## config.mk

```make
export PLATFORM = asap7
export DESIGN_NAME = gpio_csr_bank
export DESIGN_NICKNAME = d
export VERILOG_FILES = /design/src/rtl/gpio_csr_pkg.sv /design/src/rtl/gpio_sync.sv /design/src/rtl/gpio_csr_bank.sv
export SDC_FILE = /design/constraint.sdc
export NUM_CORES = 1
export LEC_CHECK = 0
export ABC_AREA = 1
export BUFFER_PORTS_ARGS = -buffer_cell BUFx2_ASAP7_75t_R
export CORE_ASPECT_RATIO = 1.5
export CORE_UTILIZATION = 55
export CORNER = TC
export CTS_BUF_LIST = BUFx4_ASAP7_75t_R BUFx8_ASAP7_75t_R
export DETAILED_ROUTE_END_ITERATION = 10
export PLACE_DENSITY = 0.78
export SYNTH_ARGS = -nofsm -noshare
export SYNTH_HDL_FRONTEND = slang
export SYNTH_SLANG_ARGS = --single-unit
```

## constraint.sdc

```tcl
# times in ps, capacitances in fF
create_clock -name clk -period 360 [get_ports clk]
set_clock_uncertainty 5 [all_clocks]
set_input_delay 36 -clock clk [delete_from_list [all_inputs] [get_ports clk]]
set_output_delay 36 -clock clk [all_outputs]
set_load 3 [all_outputs]
```

## src/rtl/gpio_csr_pkg.sv

```systemverilog
// Shared types and CSR address decode for the GPIO CSR bank.
package gpio_csr_pkg;

  typedef enum logic [1:0] {
    OP_READ = 2'd0,
    OP_RW   = 2'd1,
    OP_RS   = 2'd2,
    OP_RC   = 2'd3
  } csr_op_e;

  localparam logic [11:0] GPIO_BASE_ADDR = 12'hF00;
  localparam logic [11:0] GPIO_CHG_ADDR  = 12'hFC0;

  typedef enum logic [1:0] {
    SEL_NONE,
    SEL_IN,
    SEL_OUT,
    SEL_CHG
  } csr_sel_e;

  typedef struct packed {
    csr_sel_e   kind;
    logic [3:0] idx;
  } csr_sel_t;

  // Maps a CSR address to an input channel, output channel, the change-flag register or nothing.
  function automatic csr_sel_t csr_decode(input logic [11:0] addr, input logic [11:0] base,
                                          input logic [11:0] chg, input int n_in, input int n_out);
    csr_sel_t sel;
    int       off;
    sel.kind = SEL_NONE;
    sel.idx  = '0;
    off = int'({20'd0, addr}) - int'({20'd0, base});
    if (addr == chg) begin
      sel.kind = SEL_CHG;
    end else if (off >= 0 && off < n_in) begin
      sel.kind = SEL_IN;
      sel.idx  = 4'(off);
    end else if (off >= n_in && off < n_in + n_out) begin
      sel.kind = SEL_OUT;
      sel.idx  = 4'(off - n_in);
    end
    return sel;
  endfunction

endpackage

```

## src/rtl/gpio_sync.sv

```systemverilog
// W-bit multi-stage input synchroniser with a previous-value register and change detect.
module gpio_sync #(
  parameter int W      = 32,
  parameter int STAGES = 2
) (
  input  logic         clk,
  input  logic         rst_n,
  input  logic [W-1:0] d,
  output logic [W-1:0] q,
  output logic         changed
);

  logic [W-1:0] stg [STAGES];
  logic [W-1:0] prev;

  always_ff @(posedge clk) begin
    if (!rst_n) begin
      for (int k = 0; k < STAGES; k++) stg[k] <= '0;
      prev <= '0;
    end else begin
      stg[0] <= d;
      for (int k = 1; k < STAGES; k++) stg[k] <= stg[k-1];
      prev <= stg[STAGES-1];
    end
  end

  assign q       = stg[STAGES-1];
  assign changed = |(q ^ prev);

endmodule

```

## src/rtl/gpio_csr_bank.sv

```systemverilog
// CSR-mapped GPIO bank: synchronised inputs, set/clear-able outputs and sticky change flags.
module gpio_csr_bank
  import gpio_csr_pkg::*;
#(
  parameter int          N_IN        = 2,
  parameter int          N_OUT       = 2,
  parameter int          W           = 32,
  parameter logic [11:0] BASE_ADDR   = GPIO_BASE_ADDR,
  parameter logic [11:0] CHG_ADDR    = GPIO_CHG_ADDR,
  parameter int          SYNC_STAGES = 2,
  parameter logic [31:0] OUT_RESET   = 32'h0
) (
  input  logic                 clk,
  input  logic                 rst_n,
  input  logic [N_IN*W-1:0]    io_in,
  output logic [N_OUT*W-1:0]   io_out,
  input  logic                 req_valid,
  input  logic [11:0]          req_addr,
  input  logic [1:0]           req_op,
  input  logic [31:0]          req_wdata,
  output logic                 rsp_valid,
  output logic                 rsp_hit,
  output logic [31:0]          rsp_rdata
);

  localparam int BASE_I = int'({20'd0, BASE_ADDR});
  localparam int CHG_I  = int'({20'd0, CHG_ADDR});

  if (N_IN < 1 || N_IN > 16 || N_OUT < 1 || N_OUT > 16 || W < 1 || W > 32 || SYNC_STAGES < 1)
  begin : g_bad_param
    $error("gpio_csr_bank: parameter out of range");
  end

  // Channel window must end at or before CHG_ADDR; this also rejects any overlap.
  if (BASE_I + N_IN + N_OUT > CHG_I) begin : g_bad_map
    $error("gpio_csr_bank: channel window overlaps or passes CHG_ADDR");
  end

  logic [W-1:0]    sync_v [N_IN];
  logic [N_IN-1:0] chg_now;
  logic [N_IN-1:0] flags;
  logic [W-1:0]    out_q  [N_OUT];

  for (genvar i = 0; i < N_IN; i++) begin : g_in
    gpio_sync #(.W(W), .STAGES(SYNC_STAGES)) u_sync (
      .clk     (clk),
      .rst_n   (rst_n),
      .d       (io_in[i*W +: W]),
      .q       (sync_v[i]),
      .changed (chg_now[i])
    );
  end

  for (genvar j = 0; j < N_OUT; j++) begin : g_out
    assign io_out[j*W +: W] = out_q[j];
  end

  csr_sel_t     sel;
  csr_op_e      op;
  logic [W-1:0] wmask;
  logic [W-1:0] out_old;
  logic [W-1:0] out_new;
  logic [31:0]  rd_data;
  logic         hit;
  logic         out_wr;
  logic         chg_clr;

  assign sel     = csr_decode(req_addr, BASE_ADDR, CHG_ADDR, N_IN, N_OUT);
  assign op      = csr_op_e'(req_op);
  assign wmask   = req_wdata[W-1:0];
  assign out_wr  = req_valid && sel.kind == SEL_OUT && op != OP_READ;
  assign chg_clr = req_valid && sel.kind == SEL_CHG;

  always_comb begin
    rd_data = '0;
    hit     = 1'b0;
    out_old = '0;
    for (int j = 0; j < N_OUT; j++) begin
      if (sel.idx == 4'(j)) out_old = out_q[j];
    end
    case (sel.kind)
      SEL_IN: begin
        hit = 1'b1;
        for (int i = 0; i < N_IN; i++) begin
          if (sel.idx == 4'(i)) rd_data = 32'(sync_v[i]);
        end
      end
      SEL_OUT: begin
        hit     = 1'b1;
        rd_data = 32'(out_old);
      end
      SEL_CHG: begin
        hit     = 1'b1;
        rd_data = 32'(flags);
      end
      default: ;
    endcase
  end

  always_comb begin
    out_new = out_old;
    case (op)
      OP_RW:   out_new = wmask;
      OP_RS:   out_new = out_old | wmask;
      OP_RC:   out_new = out_old & ~wmask;
      default: out_new = out_old;
    endcase
  end

  always_ff @(posedge clk) begin
    if (!rst_n) begin
      for (int j = 0; j < N_OUT; j++) out_q[j] <= OUT_RESET[W-1:0];
      flags     <= '0;
      rsp_valid <= 1'b0;
      rsp_hit   <= 1'b0;
      rsp_rdata <= '0;
    end else begin
      for (int j = 0; j < N_OUT; j++) begin
        if (out_wr && sel.idx == 4'(j)) out_q[j] <= out_new;
      end
      // A change seen in the clearing cycle survives the clear.
      flags     <= (chg_clr ? '0 : flags) | chg_now;
      rsp_valid <= req_valid;
      if (req_valid) begin
        rsp_hit   <= hit;
        rsp_rdata <= rd_data;
      end
    end
  end

endmodule

```

## asap7_excerpts/config.mk

```make
# Excerpt of asap7/config.mk
# A value set with ?= is a default, which the design's own settings replace.
export DONT_USE_CELLS          = *x1p*_ASAP7* *xp*_ASAP7*
export DONT_USE_CELLS          += SDF* ICG*
export MIN_ROUTING_LAYER       ?= M2
export MIN_CLK_ROUTING_LAYER   ?= M4
export MAX_ROUTING_LAYER       ?= M7
```

## asap7_excerpts/tech.lef

```lef
# Excerpt of asap7/lef/asap7_tech_1x_201209.lef
LAYER M1
  TYPE ROUTING ;
  DIRECTION VERTICAL ;
  PITCH 0.036 ;
  WIDTH 0.018 ;
END M1
LAYER M2
  TYPE ROUTING ;
  DIRECTION HORIZONTAL ;
  WIDTH 0.018 ;
  PITCH 0.045 0.036 ;
END M2
LAYER M3
  TYPE ROUTING ;
  DIRECTION VERTICAL ;
  PITCH 0.036 ;
  WIDTH 0.018 ;
END M3
LAYER M4
  TYPE ROUTING ;
  DIRECTION HORIZONTAL ;
  PITCH 0.048 ;
  WIDTH 0.024 ;
END M4
LAYER M5
  TYPE ROUTING ;
  DIRECTION VERTICAL ;
  PITCH 0.048 ;
  WIDTH 0.024 ;
END M5
LAYER M6
  TYPE ROUTING ;
  DIRECTION HORIZONTAL ;
  PITCH 0.064 ;
  WIDTH 0.032 ;
END M6
LAYER M7
  TYPE ROUTING ;
  DIRECTION VERTICAL ;
  PITCH 0.064 ;
  WIDTH 0.032 ;
  TYPE ROUTING ;
  DIRECTION VERTICAL ;
END M7
# Excerpt of asap7/lef/asap7sc7p5t_28_R_1x_220121a.lef
SITE asap7sc7p5t
  CLASS CORE ;
  SIZE 0.054 BY 0.270 ;
END asap7sc7p5t
```

## asap7_excerpts/setRC.tcl

```tcl
# Excerpt of asap7/setRC.tcl
# kohm/um and fF/um, for estimates until the routed wires are extracted.
set_layer_rc -layer M2 -resistance 4.62311E-02 -capacitance 1.84542E-01
set_layer_rc -layer M3 -resistance 3.63251E-02 -capacitance 1.53955E-01
set_layer_rc -layer M4 -resistance 2.03083E-02 -capacitance 1.89434E-01
set_layer_rc -layer M5 -resistance 1.93005E-02 -capacitance 1.71593E-01
set_layer_rc -layer M6 -resistance 1.18619E-02 -capacitance 1.76146E-01
set_layer_rc -layer M7 -resistance 1.25311E-02 -capacitance 1.47030E-01
set_wire_rc -signal -resistance 3.23151E-02 -capacitance 1.73323E-01
set_wire_rc -clock -resistance 5.13971E-02 -capacitance 1.44549E-01
```

## asap7_excerpts/cells.lib

```liberty
/* Parts of the Liberty data used for synthesis and timing (excerpt, values as in the source). It
   holds, for a selection of cell families, the type with the most total area after synthesis (run
   1). Some cells of the worst setup path after layout (run 1) are included. Delay tables are given
   for some arcs of that path, cut to the rows and columns near its slews and loads. Units and
   nominal conditions, the same in each file, are given once. Everything else is left out. */
/* asap7/lib/NLDM/asap7sc7p5t_AO_RVT_TT_nldm_211120.lib.gz */
library (asap7sc7p5t_AO_RVT_TT_nldm_211120) {
  delay_model : table_lookup;
  capacitive_load_unit (1,ff);
  leakage_power_unit : "1pW";
  time_unit : "1ps";
  voltage_unit : "1V";
  nom_temperature : 25;
  nom_voltage : 0.7;
  operating_conditions (PVT_0P7V_25C) {
    process : 1;
    temperature : 25;
    voltage : 0.7;
  }
  cell (AOI21x1_ASAP7_75t_R) {
    area : 0.11664;
    leakage_power () {
      value : 126.959;
    }
    pin (Y) {
      direction : output;
      function : "(!A1 * !B) + (!A2 * !B)";
      max_capacitance : 23.04;
    }
    pin (A1) {
      direction : input;
      capacitance : 1.11252;
    }
    pin (A2) {
      direction : input;
      capacitance : 0.963289;
    }
    pin (B) {
      direction : input;
      capacitance : 1.13437;
    }
  }
}
/* asap7/lib/NLDM/asap7sc7p5t_INVBUF_RVT_TT_nldm_220122.lib.gz */
library (asap7sc7p5t_INVBUF_RVT_TT_nldm_211120) {
  lu_table_template (delay_template_7x7_x1) {
    variable_1 : input_net_transition;
    variable_2 : total_output_net_capacitance;
  }
  cell (BUFx3_ASAP7_75t_R) {
    area : 0.08748;
    pin (Y) {
      direction : output;
      function : "A";
      max_capacitance : 92.16;
      timing () {
        related_pin : "A";
        timing_sense : positive_unate;
        timing_type : combinational;
        cell_rise (delay_template_7x7_x1) {
          index_1 ("10, 20, 40");
          index_2 ("11.52, 23.04, 46.08");
          values ( \
            "31.6066, 46.9681, 77.5072", \
            "34.7612, 50.1283, 80.6707", \
            "40.228, 55.5787, 85.9752" \
          );
        }
      }
    }
    pin (A) {
      direction : input;
      capacitance : 0.62959;
    }
  }
}
/* asap7/lib/NLDM/asap7sc7p5t_OA_RVT_TT_nldm_211120.lib.gz */
library (asap7sc7p5t_OA_RVT_TT_nldm_211120) {
  lu_table_template (delay_template_7x7_x1) {
    variable_1 : input_net_transition;
    variable_2 : total_output_net_capacitance;
  }
  cell (OAI21x1_ASAP7_75t_R) {
    area : 0.11664;
    pin (Y) {
      direction : output;
      function : "(!A1 * !A2) + (!B)";
      max_capacitance : 46.08;
      timing () {
        related_pin : "A2";
        timing_sense : negative_unate;
        timing_type : combinational;
        cell_rise (delay_template_7x7_x1) {
          index_1 ("10, 20, 40");
          index_2 ("1.44, 2.88");
          values ( \
            "14.5349, 20.1832", \
            "17.2087, 22.8561", \
            "21.4119, 27.9083" \
          );
        }
      }
    }
    pin (A1) {
      direction : input;
      capacitance : 1.1124;
    }
    pin (A2) {
      direction : input;
      capacitance : 0.952497;
    }
    pin (B) {
      direction : input;
      capacitance : 1.25069;
    }
  }
}
/* asap7/lib/NLDM/asap7sc7p5t_SEQ_RVT_TT_nldm_220123.lib */
library (asap7sc7p5t_SEQ_RVT_TT_nldm_220123) {
  cell (DFFHQNx1_ASAP7_75t_R) {
    area : 0.2916;
    leakage_power () {
      value : 229.737;
    }
    pin (QN) {
      direction : output;
      function : "IQN";
      max_capacitance : 46.08;
    }
    pin (CLK) {
      direction : input;
      capacitance : 0.474736;
    }
    pin (D) {
      direction : input;
      capacitance : 0.558822;
    }
    ff (IQN,IQNN) {
      clocked_on : "CLK";
      next_state : "!D";
    }
  }
}
/* asap7/lib/NLDM/asap7sc7p5t_SIMPLE_RVT_TT_nldm_211120.lib.gz */
library (asap7sc7p5t_SIMPLE_RVT_TT_nldm_211120) {
  lu_table_template (delay_template_7x7_x1) {
    variable_1 : input_net_transition;
    variable_2 : total_output_net_capacitance;
  }
  cell (AND2x2_ASAP7_75t_R) {
    area : 0.08748;
    pin (Y) {
      direction : output;
      function : "(A * B)";
      max_capacitance : 92.16;
      timing () {
        related_pin : "B";
        timing_sense : positive_unate;
        timing_type : combinational;
        cell_rise (delay_template_7x7_x1) {
          index_1 ("5, 10");
          index_2 ("1.44, 2.88");
          values ( \
            "19.3874, 22.9997", \
            "21.042, 24.6474" \
          );
        }
      }
    }
    pin (A) {
      direction : input;
      capacitance : 0.483326;
    }
    pin (B) {
      direction : input;
      capacitance : 0.526322;
    }
  }
  cell (NOR2x1_ASAP7_75t_R) {
    area : 0.08748;
    leakage_power () {
      value : 82.0628;
    }
    pin (Y) {
      direction : output;
      function : "(!A * !B)";
      max_capacitance : 46.08;
      timing () {
        related_pin : "B";
        timing_sense : negative_unate;
        timing_type : combinational;
        cell_fall (delay_template_7x7_x1) {
          index_1 ("40, 80, 160");
          index_2 ("0.72, 1.44, 2.88");
          values ( \
            "15.2783, 19.5744, 26.2043", \
            "20.1884, 25.9605, 35.1044", \
            "26.9752, 34.8514, 47.2917" \
          );
        }
      }
    }
    pin (A) {
      direction : input;
      capacitance : 1.00136;
    }
    pin (B) {
      direction : input;
      capacitance : 1.01718;
    }
  }
  cell (XOR2x2_ASAP7_75t_R) {
    area : 0.16038;
    leakage_power () {
      value : 239.295;
    }
    pin (Y) {
      direction : output;
      function : "(A * !B) + (!A * B)";
      max_capacitance : 92.16;
    }
    pin (A) {
      direction : input;
      capacitance : 0.920837;
    }
    pin (B) {
      direction : input;
      capacitance : 0.972031;
    }
  }
}
```

# After elaboration in Yosys (flattened, before gate mapping)

Memories as Yosys holds them, arrays and structs flattened.
Index checks and enable logic that the tools add are counted.

$add $sub $neg: 2
Order comparisons: 4
Eq/ne operators: 8
Mux-type cells: 26
Bitwise logic cells: 12
Reductions and logical operators: 12

Operator list:

| kind                   | number |
|---|---|
| $mux 32                | 10 |
| $pmux 32 s3            | 2 |
| $reduce_or 32->1       | 2 |
| $xor 32x32->32         | 2 |
| $and 32x32->32         | 1 |
| $not 32->32            | 1 |
| $or 32x32->32          | 1 |
| $ge 13x1->1 const B    | 1 |
| $ge 13x3->1 const B    | 1 |
| $lt 13x3->1 const B    | 1 |
| $lt 13x4->1 const B    | 1 |
| $sub 12x12->13 const B | 1 |
| $eq 12x12->1 const B   | 1 |
| $mux 6                 | 2 |
| $mux 1                 | 9 |
| $eq 2x2->1 const B     | 4 |
| $logic_and 1x1->1      | 7 |
| $or 1x1->1             | 6 |
| $eq 2x1->1 const B     | 2 |
| $eq 4x1->1 const B     | 1 |
| $logic_not 4->1        | 1 |
| $mux 2                 | 2 |
| $mux 4                 | 1 |
| $sub 4x3->4 const B    | 1 |
| 3 further kinds        | 3 |

Register bits: 100
Memory bits (writable): 192
Input bits: 113
Output and inout port bits: 98
Word-level logic and storage cells: 73
Memories kept: 3

Memory list:

| name               | words | bits a word | rd ports | clocked after memory_dff | wr ports | RTL line            | source |
|---|---|---|---|---|---|---|---|
| g_in[0].u_sync.stg | 2     | 32          | 2        | 0                        | 2        | gpio_sync.sv:13     | `logic [W-1:0] stg [STAGES];` |
| g_in[1].u_sync.stg | 2     | 32          | 2        | 0                        | 2        | gpio_sync.sv:13     |  |
| out_q              | 2     | 32          | 2        | 0                        | 2        | gpio_csr_bank.sv:42 | `logic [W-1:0] out_q [N_OUT];` |

# Logic depth before layout (Yosys ltp)

Gate-level depths: netlist (run 1).

Word-level depth: 14
Gate-level depth with buffers: 11
Mapped depth without buffers: 9

# By module

From an unflattened synthesis (run 1), not the netlist that was laid out.

Cell total of the unflattened synthesis: 1546
Area, all modules: 204.528 um^2

By module, submodules not included:

| module        | instances | cells each | area each (um^2) | sequential area each (um^2) |
|---|---|---|---|---|
| gpio_csr_bank | 1         | 888        | 105.938          | 29.160 |
| gpio_sync     | 2         | 329        | 49.295           | 27.994 |

# Least setup slack after synthesis (run 1)

No wires, ideal clock.

Kind: input to register
Start point: input port req_addr[7]
End point: memory out_q[1][23], in the netlist out_q[0][55]
Library setup time: 21.0 ps
Arrival: 237.0 ps
Data required time: 334.0 ps
Slack: 97.1 ps
Stages: 11
Buffers on the path: 2
Cells stage by stage: NOR2x1 -> INVx1 -> NOR2x2 -> INVx1 -> NOR2x2 -> NAND3x1 -> OAI21x1 -> BUFx4f -> BUFx4f -> NOR2x1 -> AOI21x1

RTL lines:

| element         | RTL line            | source |
|---|---|---|
| start, declared | gpio_csr_bank.sv:18 | `input logic [11:0] req_addr,` |
| end, declared   | gpio_csr_bank.sv:42 |  |

# Use of the excerpt's cells after synthesis (run 1)

Cells by type:

| cell type                     | number | area (um^2) |
|---|---|---|
| DFFHQNx1                      | 292    | 85.147 |
| AOI21x1                       | 190    | 22.162 |
| NOR2x1                        | 243    | 21.258 |
| XOR2x2                        | 61     | 9.783 |
| OAI21x1                       | 70     | 8.165 |
| AND2x2                        | 70     | 6.124 |
| BUFx3                         | 15     | 1.312 |
| types not in the excerpt (18) | 421    | 33.665 |
| total                         | 1362   | 187.615 |

# Worst setup path after layout (run 1), arc by arc

Extracted parasitics: loads include the wires, and delays are computed at the effective capacitance, not at the whole load.

Kind: input to register
Arrival at the input port: 36.0 ps

Arcs:

| cell type | timing arc | transitions  | wire delay to the input (ps) | slew at the input (ps) | fanout | output load (fF) | cell delay (ps) |
|---|---|---|---|---|---|---|---|
| BUFx2     | A -> Y     | rise -> rise | 0.0                          | 0.1                    | 1      | 0.94             | 14.1 |
| BUFx2     | A -> Y     | rise -> rise | 0.2                          | 8.5                    | 4      | 5.92             | 27.6 |
| BUFx2     | A -> Y     | rise -> rise | 0.4                          | 31.2                   | 1      | 1.13             | 24.5 |
| AND2x2    | B -> Y     | rise -> rise | 0.2                          | 10.0                   | 3      | 2.03             | 22.5 |
| OA21x2    | B -> Y     | rise -> rise | 0.1                          | 14.4                   | 1      | 1.59             | 24.3 |
| NAND3x1   | C -> Y     | rise -> fall | 0.2                          | 13.0                   | 2      | 2.26             | 15.1 |
| OAI21x1   | A2 -> Y    | fall -> rise | 0.2                          | 24.6                   | 2      | 1.93             | 20.1 |
| BUFx3     | A -> Y     | rise -> rise | 0.2                          | 34.0                   | 28     | 34.89            | 62.7 |
| NOR2x1    | B -> Y     | rise -> fall | 18.6                         | 127.9                  | 1      | 1.18             | 28.7 |
| AOI21x1   | B -> Y     | fall -> rise | 0.1                          | 31.7                   | 1      | 0.74             | 17.5 |

Arrival: 313.2 ps
Data required time: 421.5 ps
Slack: 108.3 ps

==> qor.csv, run 1 <==
metric;value;unit
sequential cell area fraction in the yosys report;0.454;
min Tclk post-route;252;ps
power density cells;9070;nW/um^2
Sink Count;292;
CTS root buf;BUFx8;
DP HPWL;2560;microns
Post-Synthesis Cells;1362;
Largest stage delay, worst path;63;ps
CTS Buf Count;31;
Syn Nets;1475;
layout cell share with drive strength beyond 1;0.368;
Max VDD drop;4.36;mV
DP Area;204;sq um
clock tree buffer depth;3;
Syn-to-layout area delta;21.7;%
crit end category;flop;
I/O pins;211;
DRC viols;0;
post-cts resize count;0;
total global-route track usage;0.103;
First-pass DRT Iterations;4;
site row count;83;
vias per cell;6.35;
count of cell types in the netlist;25;
Setup CP Type;input pin to flop;
WHS;9.91;ps
mapped cell area;188;sq um
MaxCap Viol Count;0;
overall die width;17.1;microns
CORE AREA;336;sq um
Final #Nets;1888;
fmax;3970;MHz
Pins Over Slew Limit;0;
outcome;finished, final reports clean;
first-pass GRT wire length;5710;microns
Crit Path Max Fanout;28;
CTS tree;built;
Leakage;184;nW
Port Buf Inserts;210;
setup tns final;0;ps
DRT M2 WL;1310;microns
Worst-Skew Late Latency;87;ps
1st-iter DRT viols;220;
routed len/inst;1.82;microns
clk slew on worst S/H paths;16;ps
Setup violations, final;0;
Max stage delay cell, worst path;BUFx3;
Top Family by Delay on Critical Path;buffers and inverters;
RSZ-0062 raised after global routing;no;
#FFs+latches synth;292;
final hold viol count;0;
Crit path required time;421;ps
initial core utilization;0.558;
Die H;24.6;microns
fin area;228;sq um
Avg Inst Size Synth;0.138;sq um
M4 Routed Length;332;microns
total grt overflow;0;
Routed Antenna Nets;0;
crit path cell chain;BUFx2 -> BUFx2 -> BUFx2 -> AND2x2 -> OA21x2 -> NAND3x1 -> OAI21x1 -> BUFx3 -> NOR2x1 -> AOI21x1;
Hold Crit Class;input pin to flop;
routability cong.;0.571;
Post-Route WL;3560;microns
Slew headroom;0.479;
most frequent cells in the layout;439 x BUFx2, 292 x DFFHQNx1, 243 x NOR2x1;
via count;12400;
R2R setup slack;142;ps
Worst Path Arrival;313;ps
number of global-route vias before repair;12000;
commonest non-fill, non-tap cell in the layout;BUFx2;
CP most frequent cell;BUFx2;
yosys warns;1;
M3 WL;1790;microns
H-tree Lvls;1;
Buf+Inv Stages, Crit Path;4;
Tcrit/Tclk final;0.699;
die footprint;421;sq um
largest net degree at the start of global routing;66;
Tightest Pin Transition;167;ps
Antenna diodes;0;
Startpoint Class;input pin;
## worst register-to-register path, stage by stage (launching register included)
cell and delay, ps:
DFFHQNx1 66, XOR2x2 43, OR3x1 19, NOR3x1 19
NAND2x1 17, NOR2x1 14, AOI21x1 12
## final cells by class
type,count,area (sq um)
repair buffers,466,35.0
inverters,145,6.43
clock inverters,2,0.146
fillers,1708,108
well taps,166,4.84
clock buffers,49,7.77
multi-input cells,839,89.0
flip-flops and latches,292,85.1
## per-layer routing
| layer | global-route usage | share of wire | up-vias |
|---|---|---|---|
| M1 | - | - | 5128 |
| M2 | 0.228 | 0.37 | 6611 |
| M3 | 0.219 | 0.50 | 587 |
| M4 | 0.0276 | 0.093 | 120 |
| M5 | 0.0276 | 0.036 | 0 |
| M6 | 0 | 0 | 0 |
| M7 | 0 | 0 | - |
## flip-flops by register name, indices dropped and copies added, names as in the netlist
| name | cells |
|---|---|
| flags | 2 |
| g_in.u_sync.stg | 128 |
| rsp_rdata | 32 |
| rsp_hit | 1 |
| rsp_valid | 1 |
| g_in.u_sync.prev | 64 |
| out_q | 64 |
## stage by stage
step,utilization,std cells,worst slack (ps),power [mW]
2_1_floorplan,-,1362,97.1,1.27
3_3_place_gp,0.606,1679,48.2,1.33
3_5_place_dp,0.606,1679,45.7,1.33
4_1_cts,0.679,1959,123,2.08
5_1_grt,0.679,1959,114,2.13
6_report,0.679,1959,108,2.07
## cells in the mapped netlist, drive strengths merged
cell    instances  share of area
DFFHQN        292           0.45
NOR2          245           0.11
AOI21         190           0.12
INV           145          0.034
AO21           97          0.045
BUF            86          0.038
AND2           70          0.033
OAI21          70          0.044
XOR2           61          0.052
NAND2          41          0.019
NAND3          34          0.030
OR4            11         0.0060
OR3             8         0.0037
NOR3            4         0.0034
AOI211          3         0.0028
OR2             3         0.0014
OA21            1        0.00054
XNOR2           1        0.00085
## final timing paths
| kind | startpoint | to | depth (start not counted) |
|---|---|---|---|
| max | rst_n | out_q[0][31] | 10 |
| min | req_wdata[23] | out_q[0][23] | 6 |
| max reg2reg | g_in[0].u_sync.stg[0][53] | flags[0] | 6 |
| min reg2reg | g_in[1].u_sync.stg[0][31] | g_in[1].u_sync.stg[0][63] | 1 |
## what timing repair did
action	4_1_cts	5_1_grt
setup buffers	0	0
endpoints found under the hold margin	132	0
hold buffers	229	0
## power breakdown
group | total [mW] | switching, mW | leakage [nW] | internal, mW
sequential | 1.03 | 0.0263 | 65.9 | 1.00
combinational | 0.320 | 0.173 | 107 | 0.147
clock | 0.726 | 0.315 | 10.5 | 0.411
## logic make-up after synthesis
logic type	after synthesis	synth area share
AOI/OAI and AO/OA	361	0.210
buffers and inverters	231	0.0717
xor gates and xnor gates	62	0.0530
and+or+nand+nor	416	0.211
DFF	292	0.454
No activity file was read; power rests on OpenSTA's default activity.
==> inputs of run 2 (changes only) <==
Settings changed: CORE_UTILIZATION 55 to 54, PLACE_DENSITY 0.78 to 0.8.
Clock period 360 ps to 222 ps, I/O delays scaled along.
==> qor.csv, run 2 (synthesis results as in run 1) <==
metric;value;unit
Tcrit/Tclk final;0.961;
Startpoint Class;flop;
Syn-to-layout area delta;31.7;%
First-pass DRT Iterations;4;
fmax;4690;MHz
min Tclk post-route;213;ps
max reg flops;128;
routability cong.;0.592;
overall die width;17.2;microns
Crit Path Max Fanout;3;
FF/Latch Area;85.1;sq um
clock power share;0.335;
Tightest Pin Transition;141;ps
CTS root buf;BUFx8;
DP HPWL;2700;microns
GRT busiest layer;M3;
Setup violations, final;0;
fin area;247;sq um
final hold viol count;0;
commonest non-fill, non-tap cell in the layout;BUFx2;
DP Area;214;sq um
Largest regs;g_in.u_sync.stg (128), g_in.u_sync.prev (64), out_q (64);
CTS tree;built;
Antenna diodes;0;
number of global-route vias before repair;13400;
Max VDD drop;6.17;mV
global routing usage on M2;0.233;
multi-input logic area;89.6;sq um
RSZ-0062 raised after global routing;yes;
Worst-Skew Late Latency;86;ps
largest net degree at the start of global routing;65;
H-tree Lvls;1;
total grt overflow;0;
Post-Route WL;3810;microns
crit path from;out_q[0][0];
Final #Nets;2083;
via count;13300;
power density cells;13800;nW/um^2
Die H;24.8;microns
Crit path required time;195;ps
Hold Crit Class;input pin to flop;
clock tree buffer depth;3;
Port Buf Inserts;210;
vias per cell;6.18;
Pins Over Slew Limit;0;
die footprint;428;sq um
internal power;2.53;mW
Slew headroom;0.559;
Most flops, register;g_in.u_sync.stg;
DRC viols;0;
combinational power share;0.177;
MaxCap Viol Count;0;
Tot Pwr;3.40;mW
routed len/inst;1.76;microns
layout cell share with drive strength beyond 1;0.467;
crit end category;primary output;
M3 Usage GRT;0.234;
RR Startpoint;g_in[1].u_sync.stg[0][56];
outcome;finished, final reports clean;
I/O pins;211;
CTS Buf Count;30;
Fillers;1690;
P_sw;0.867;mW
clk slew on worst S/H paths;17;ps
Sink Count;292;
Worst Path Arrival;186;ps
M4 usage;0.0264;
initial core utilization;0.545;
Routed Antenna Nets;0;
1st-iter DRT viols;149;
CORE AREA;344;sq um
Setup CP Type;flop to primary output;
first-pass GRT wire length;6190;microns
final core occ;0.718;
site row count;84;
most frequent cells in the layout;541 x BUFx2, 292 x DFFHQNx1, 240 x NOR2x1;
HP Start;req_wdata[31];
sequential share of power;0.488;
Sw Ratio;0.255;
Leakage;211;nW
total global-route track usage;0.109;
## run 2: final timing paths
| check | to | slack, ps | cells past startpoint |
|---|---|---|---|
| worst max-delay path | io_out[0] | 9 | 2 |
| worst min-delay path | out_q[0][63] | 5 | 6 |
| worst max register to register | flags[1] | 16 | 7 |
| worst min register to register | g_in[1].u_sync.stg[0][58] | 41 | 1 |
## run 2: worst max-delay path: stages, from the launching register on
cell      delay (ps)
DFFHQNx1          49
INVx1             22
BUFx2             30
## run 2: layer usage
| layer | routed length, microns | up-vias |
|---|---|---|
| M2 | 1400 | 7041 |
| M7 | 1 | - |
| M6 | 3 | 2 |
| M3 | 1930 | 627 |
| M4 | 320 | 138 |
| M5 | 143 | 2 |
| M1 | - | 5518 |
## run 2: power by group through the flow
stage / clock (mW) / sequential, mW / combinational [mW]
after global routing: 1.20 / 1.66 / 0.627
after detailed placement: 0 / 1.70 / 0.499
after global placement: 0 / 1.70 / 0.493
after CTS: 1.15 / 1.66 / 0.596
after floorplan: 0 / 1.71 / 0.357
final: 1.14 / 1.66 / 0.601
## run 2: cell type report
type | instances | area share
Timing Repair Buffer | 662 | 0.213
Inverter | 145 | 0.0298
Clock buffer | 43 | 0.0287
Tap cell | 168 | 0.0198
Multi-Input combinational cell | 839 | 0.362
Sequential cell | 292 | 0.345
Clock inverter | 8 | 0.00218
## run 2: stage by stage
step / hold WS (ps) / TNS [ps] / setup slack [ps] / cells
4_1_cts: 0.617 / 0 / 0.0265 / 2154
3_3_place_gp: 40.0 / -3036 / -40.2 / 1768
5_1_grt: 1.73 / -0.950 / -0.794 / 2157
6_report: 4.85 / 0 / 8.60 / 2157
3_5_place_dp: 39.9 / -3320 / -44.4 / 1768
2_1_floorplan: 23.2 / -781 / -13.5 / 1362
## run 2: repair_timing
item | 4_1_cts | 5_1_grt
setup buffers | 0 | 3
endpoints found under the setup margin | 3 | 61
resized for setup | 3 | 62
hold buffers | 335 | 0
endpoints found under the hold margin | 132 | 0
==> inputs of run 3 (changes only) <==
Settings changed: CORE_UTILIZATION 54 to 55, PLACE_DENSITY 0.8 to 0.78.
Clock period 222 ps to 230 ps, I/O delays scaled along.
==> qor.csv, run 3 (synthesis results as in run 1) <==
metric;value;unit
outcome;finished, final reports clean;
Tightest Pin Transition;229;ps
Fillers;1619;
power density cells;13600;nW/um^2
Hold-fix buffers, CTS;329;
Crit path required time;294;ps
Most flops, register;g_in.u_sync.stg;
Setup CP Type;input pin to flop;
CORE AREA;336;sq um
CTS root buf;BUFx8;
crit end category;flop;
post-cts resize count;0;
initial core utilization;0.558;
max reg flops;128;
Setup violations, final;0;
site row count;83;
Largest regs;g_in.u_sync.stg (128), g_in.u_sync.prev (64), out_q (64);
Syn-to-layout area delta;29.3;%
RSZ-0062 raised after global routing;no;
total global-route track usage;0.114;
DRC viols;0;
routed len/inst;1.84;microns
Hold Crit Class;input pin to flop;
layout cell share with drive strength beyond 1;0.422;
Routed Antenna Nets;0;
final core occ;0.721;
Sw Ratio;0.254;
CTS tree;built;
final hold viol count;0;
Max stage delay cell, worst path;BUFx10;
Tcrit/Tclk final;0.956;
die footprint;421;sq um
Antenna diodes;0;
Pins Over Slew Limit;0;
crit path cell chain;BUFx2 -> BUFx2 -> INVx2 -> NAND2x2 -> NOR2x2 -> INVx2 -> NOR2x2 -> NAND2x2 -> AOI211x1 -> BUFx10 -> OAI21x1 -> BUFx2 -> AOI21x1;
Worst Path Arrival;284;ps
H-tree Lvls;1;
Port Buf Inserts;210;
Top Family by Delay on Critical Path;buffers and inverters;
clock tree buffer depth;3;
number of global-route vias before repair;12900;
I/O pins;211;
Crit Path Max Fanout;21;
Worst-Skew Late Latency;85;ps
Leakage;203;nW
fmax;4550;MHz
overall die width;17.1;microns
MaxCap Viol Count;0;
Largest stage delay, worst path;35;ps
Max VDD drop;6.63;mV
vias per cell;6.28;
WHS;3.44;ps
clk slew on worst S/H paths;17;ps
First-pass DRT Iterations;4;
CP most frequent cell;BUFx2;
Final #Nets;2036;
Slew headroom;0.286;
Startpoint Class;input pin;
clock power share;0.345;
combinational power share;0.169;
CTS Buf Count;31;
Sink Count;292;
P_sw;0.839;mW
internal power;2.46;mW
routability cong.;0.565;
Die H;24.6;microns
Buf+Inv Stages, Crit Path;6;
1st-iter DRT viols;200;
largest net degree at the start of global routing;65;
total grt overflow;0;
DP HPWL;2680;microns
via count;13200;
sequential share of power;0.486;
Post-CTS Setup Inserts;0;
most frequent cells in the layout;539 x BUFx2, 292 x DFFHQNx1, 240 x NOR2x1;
Post-Route WL;3890;microns
first-pass GRT wire length;6270;microns
min Tclk post-route;220;ps
commonest non-fill, non-tap cell in the layout;BUFx2;
[run 3: cell types whose count changed in the layout (fill, tap and decap cells not counted), sizes merged]
| cell | change |
|---|---|
| INV | +2 |
| BUF | -47 |
[run 3: final cells by class]
class	count	area, sq um	area share
multi-input combinational	839	89.5	0.369
sequential	292	85.1	0.351
timing repair buffer	614	48.5	0.200
clock buffer	44	7.41	0.0305
inverter	145	6.47	0.0267
tap	166	4.84	0.0200
clock inverter	10	0.671	0.00277
[run 3: metal layers]
layer,wire (microns),GRT usage
M2,1390,0.246
M3,2000,0.249
M4,361,0.0265
M5,139,0.0280
M6,0,0
M7,0,0
[run 3: tightest hold or removal path, cell delays in order]
cell     delay, ps
BUFx2           13
BUFx2           17
AO21x1          18
AOI21x1          9
OAI21x1         16
AOI21x1         10
[run 3: path summary, 6_finish.rpt]
check                              endpoint  slack (ps)                       from  depth (start not counted)
hold reg to reg   g_in[1].u_sync.stg[0][51]          40  g_in[1].u_sync.stg[0][19]                          1
setup reg to reg                   flags[0]          19  g_in[0].u_sync.stg[0][34]                          6
hold / removal                 out_q[0][24]           3              req_wdata[24]                          6
setup / recovery               out_q[0][21]          10                req_addr[5]                         13
[run 3: through the flow]
stage                     setup slack (ps)  TNS, ps  power (mW)  cells  cell area, sq um
after global routing                  1.80        0        3.38   2110               243
final                                 10.1        0        3.30   2110               243
after detailed placement             -45.5    -3390        2.11   1727               210
after CTS                             7.49        0        3.31   2110               243
after global placement               -41.9    -3150        2.11   1727               210
after floorplan                      -6.46     -358        1.99   1362               189
[run 3: power by group through the flow]
stage               Clock, mW  Combinational, mW  Sequential [mW]
global route             1.20              0.584             1.61
finish                   1.14              0.558             1.60
CTS                      1.15              0.555             1.60
floorplan                   0              0.343             1.65
global placement            0              0.458             1.65
detailed placement          0              0.463             1.65
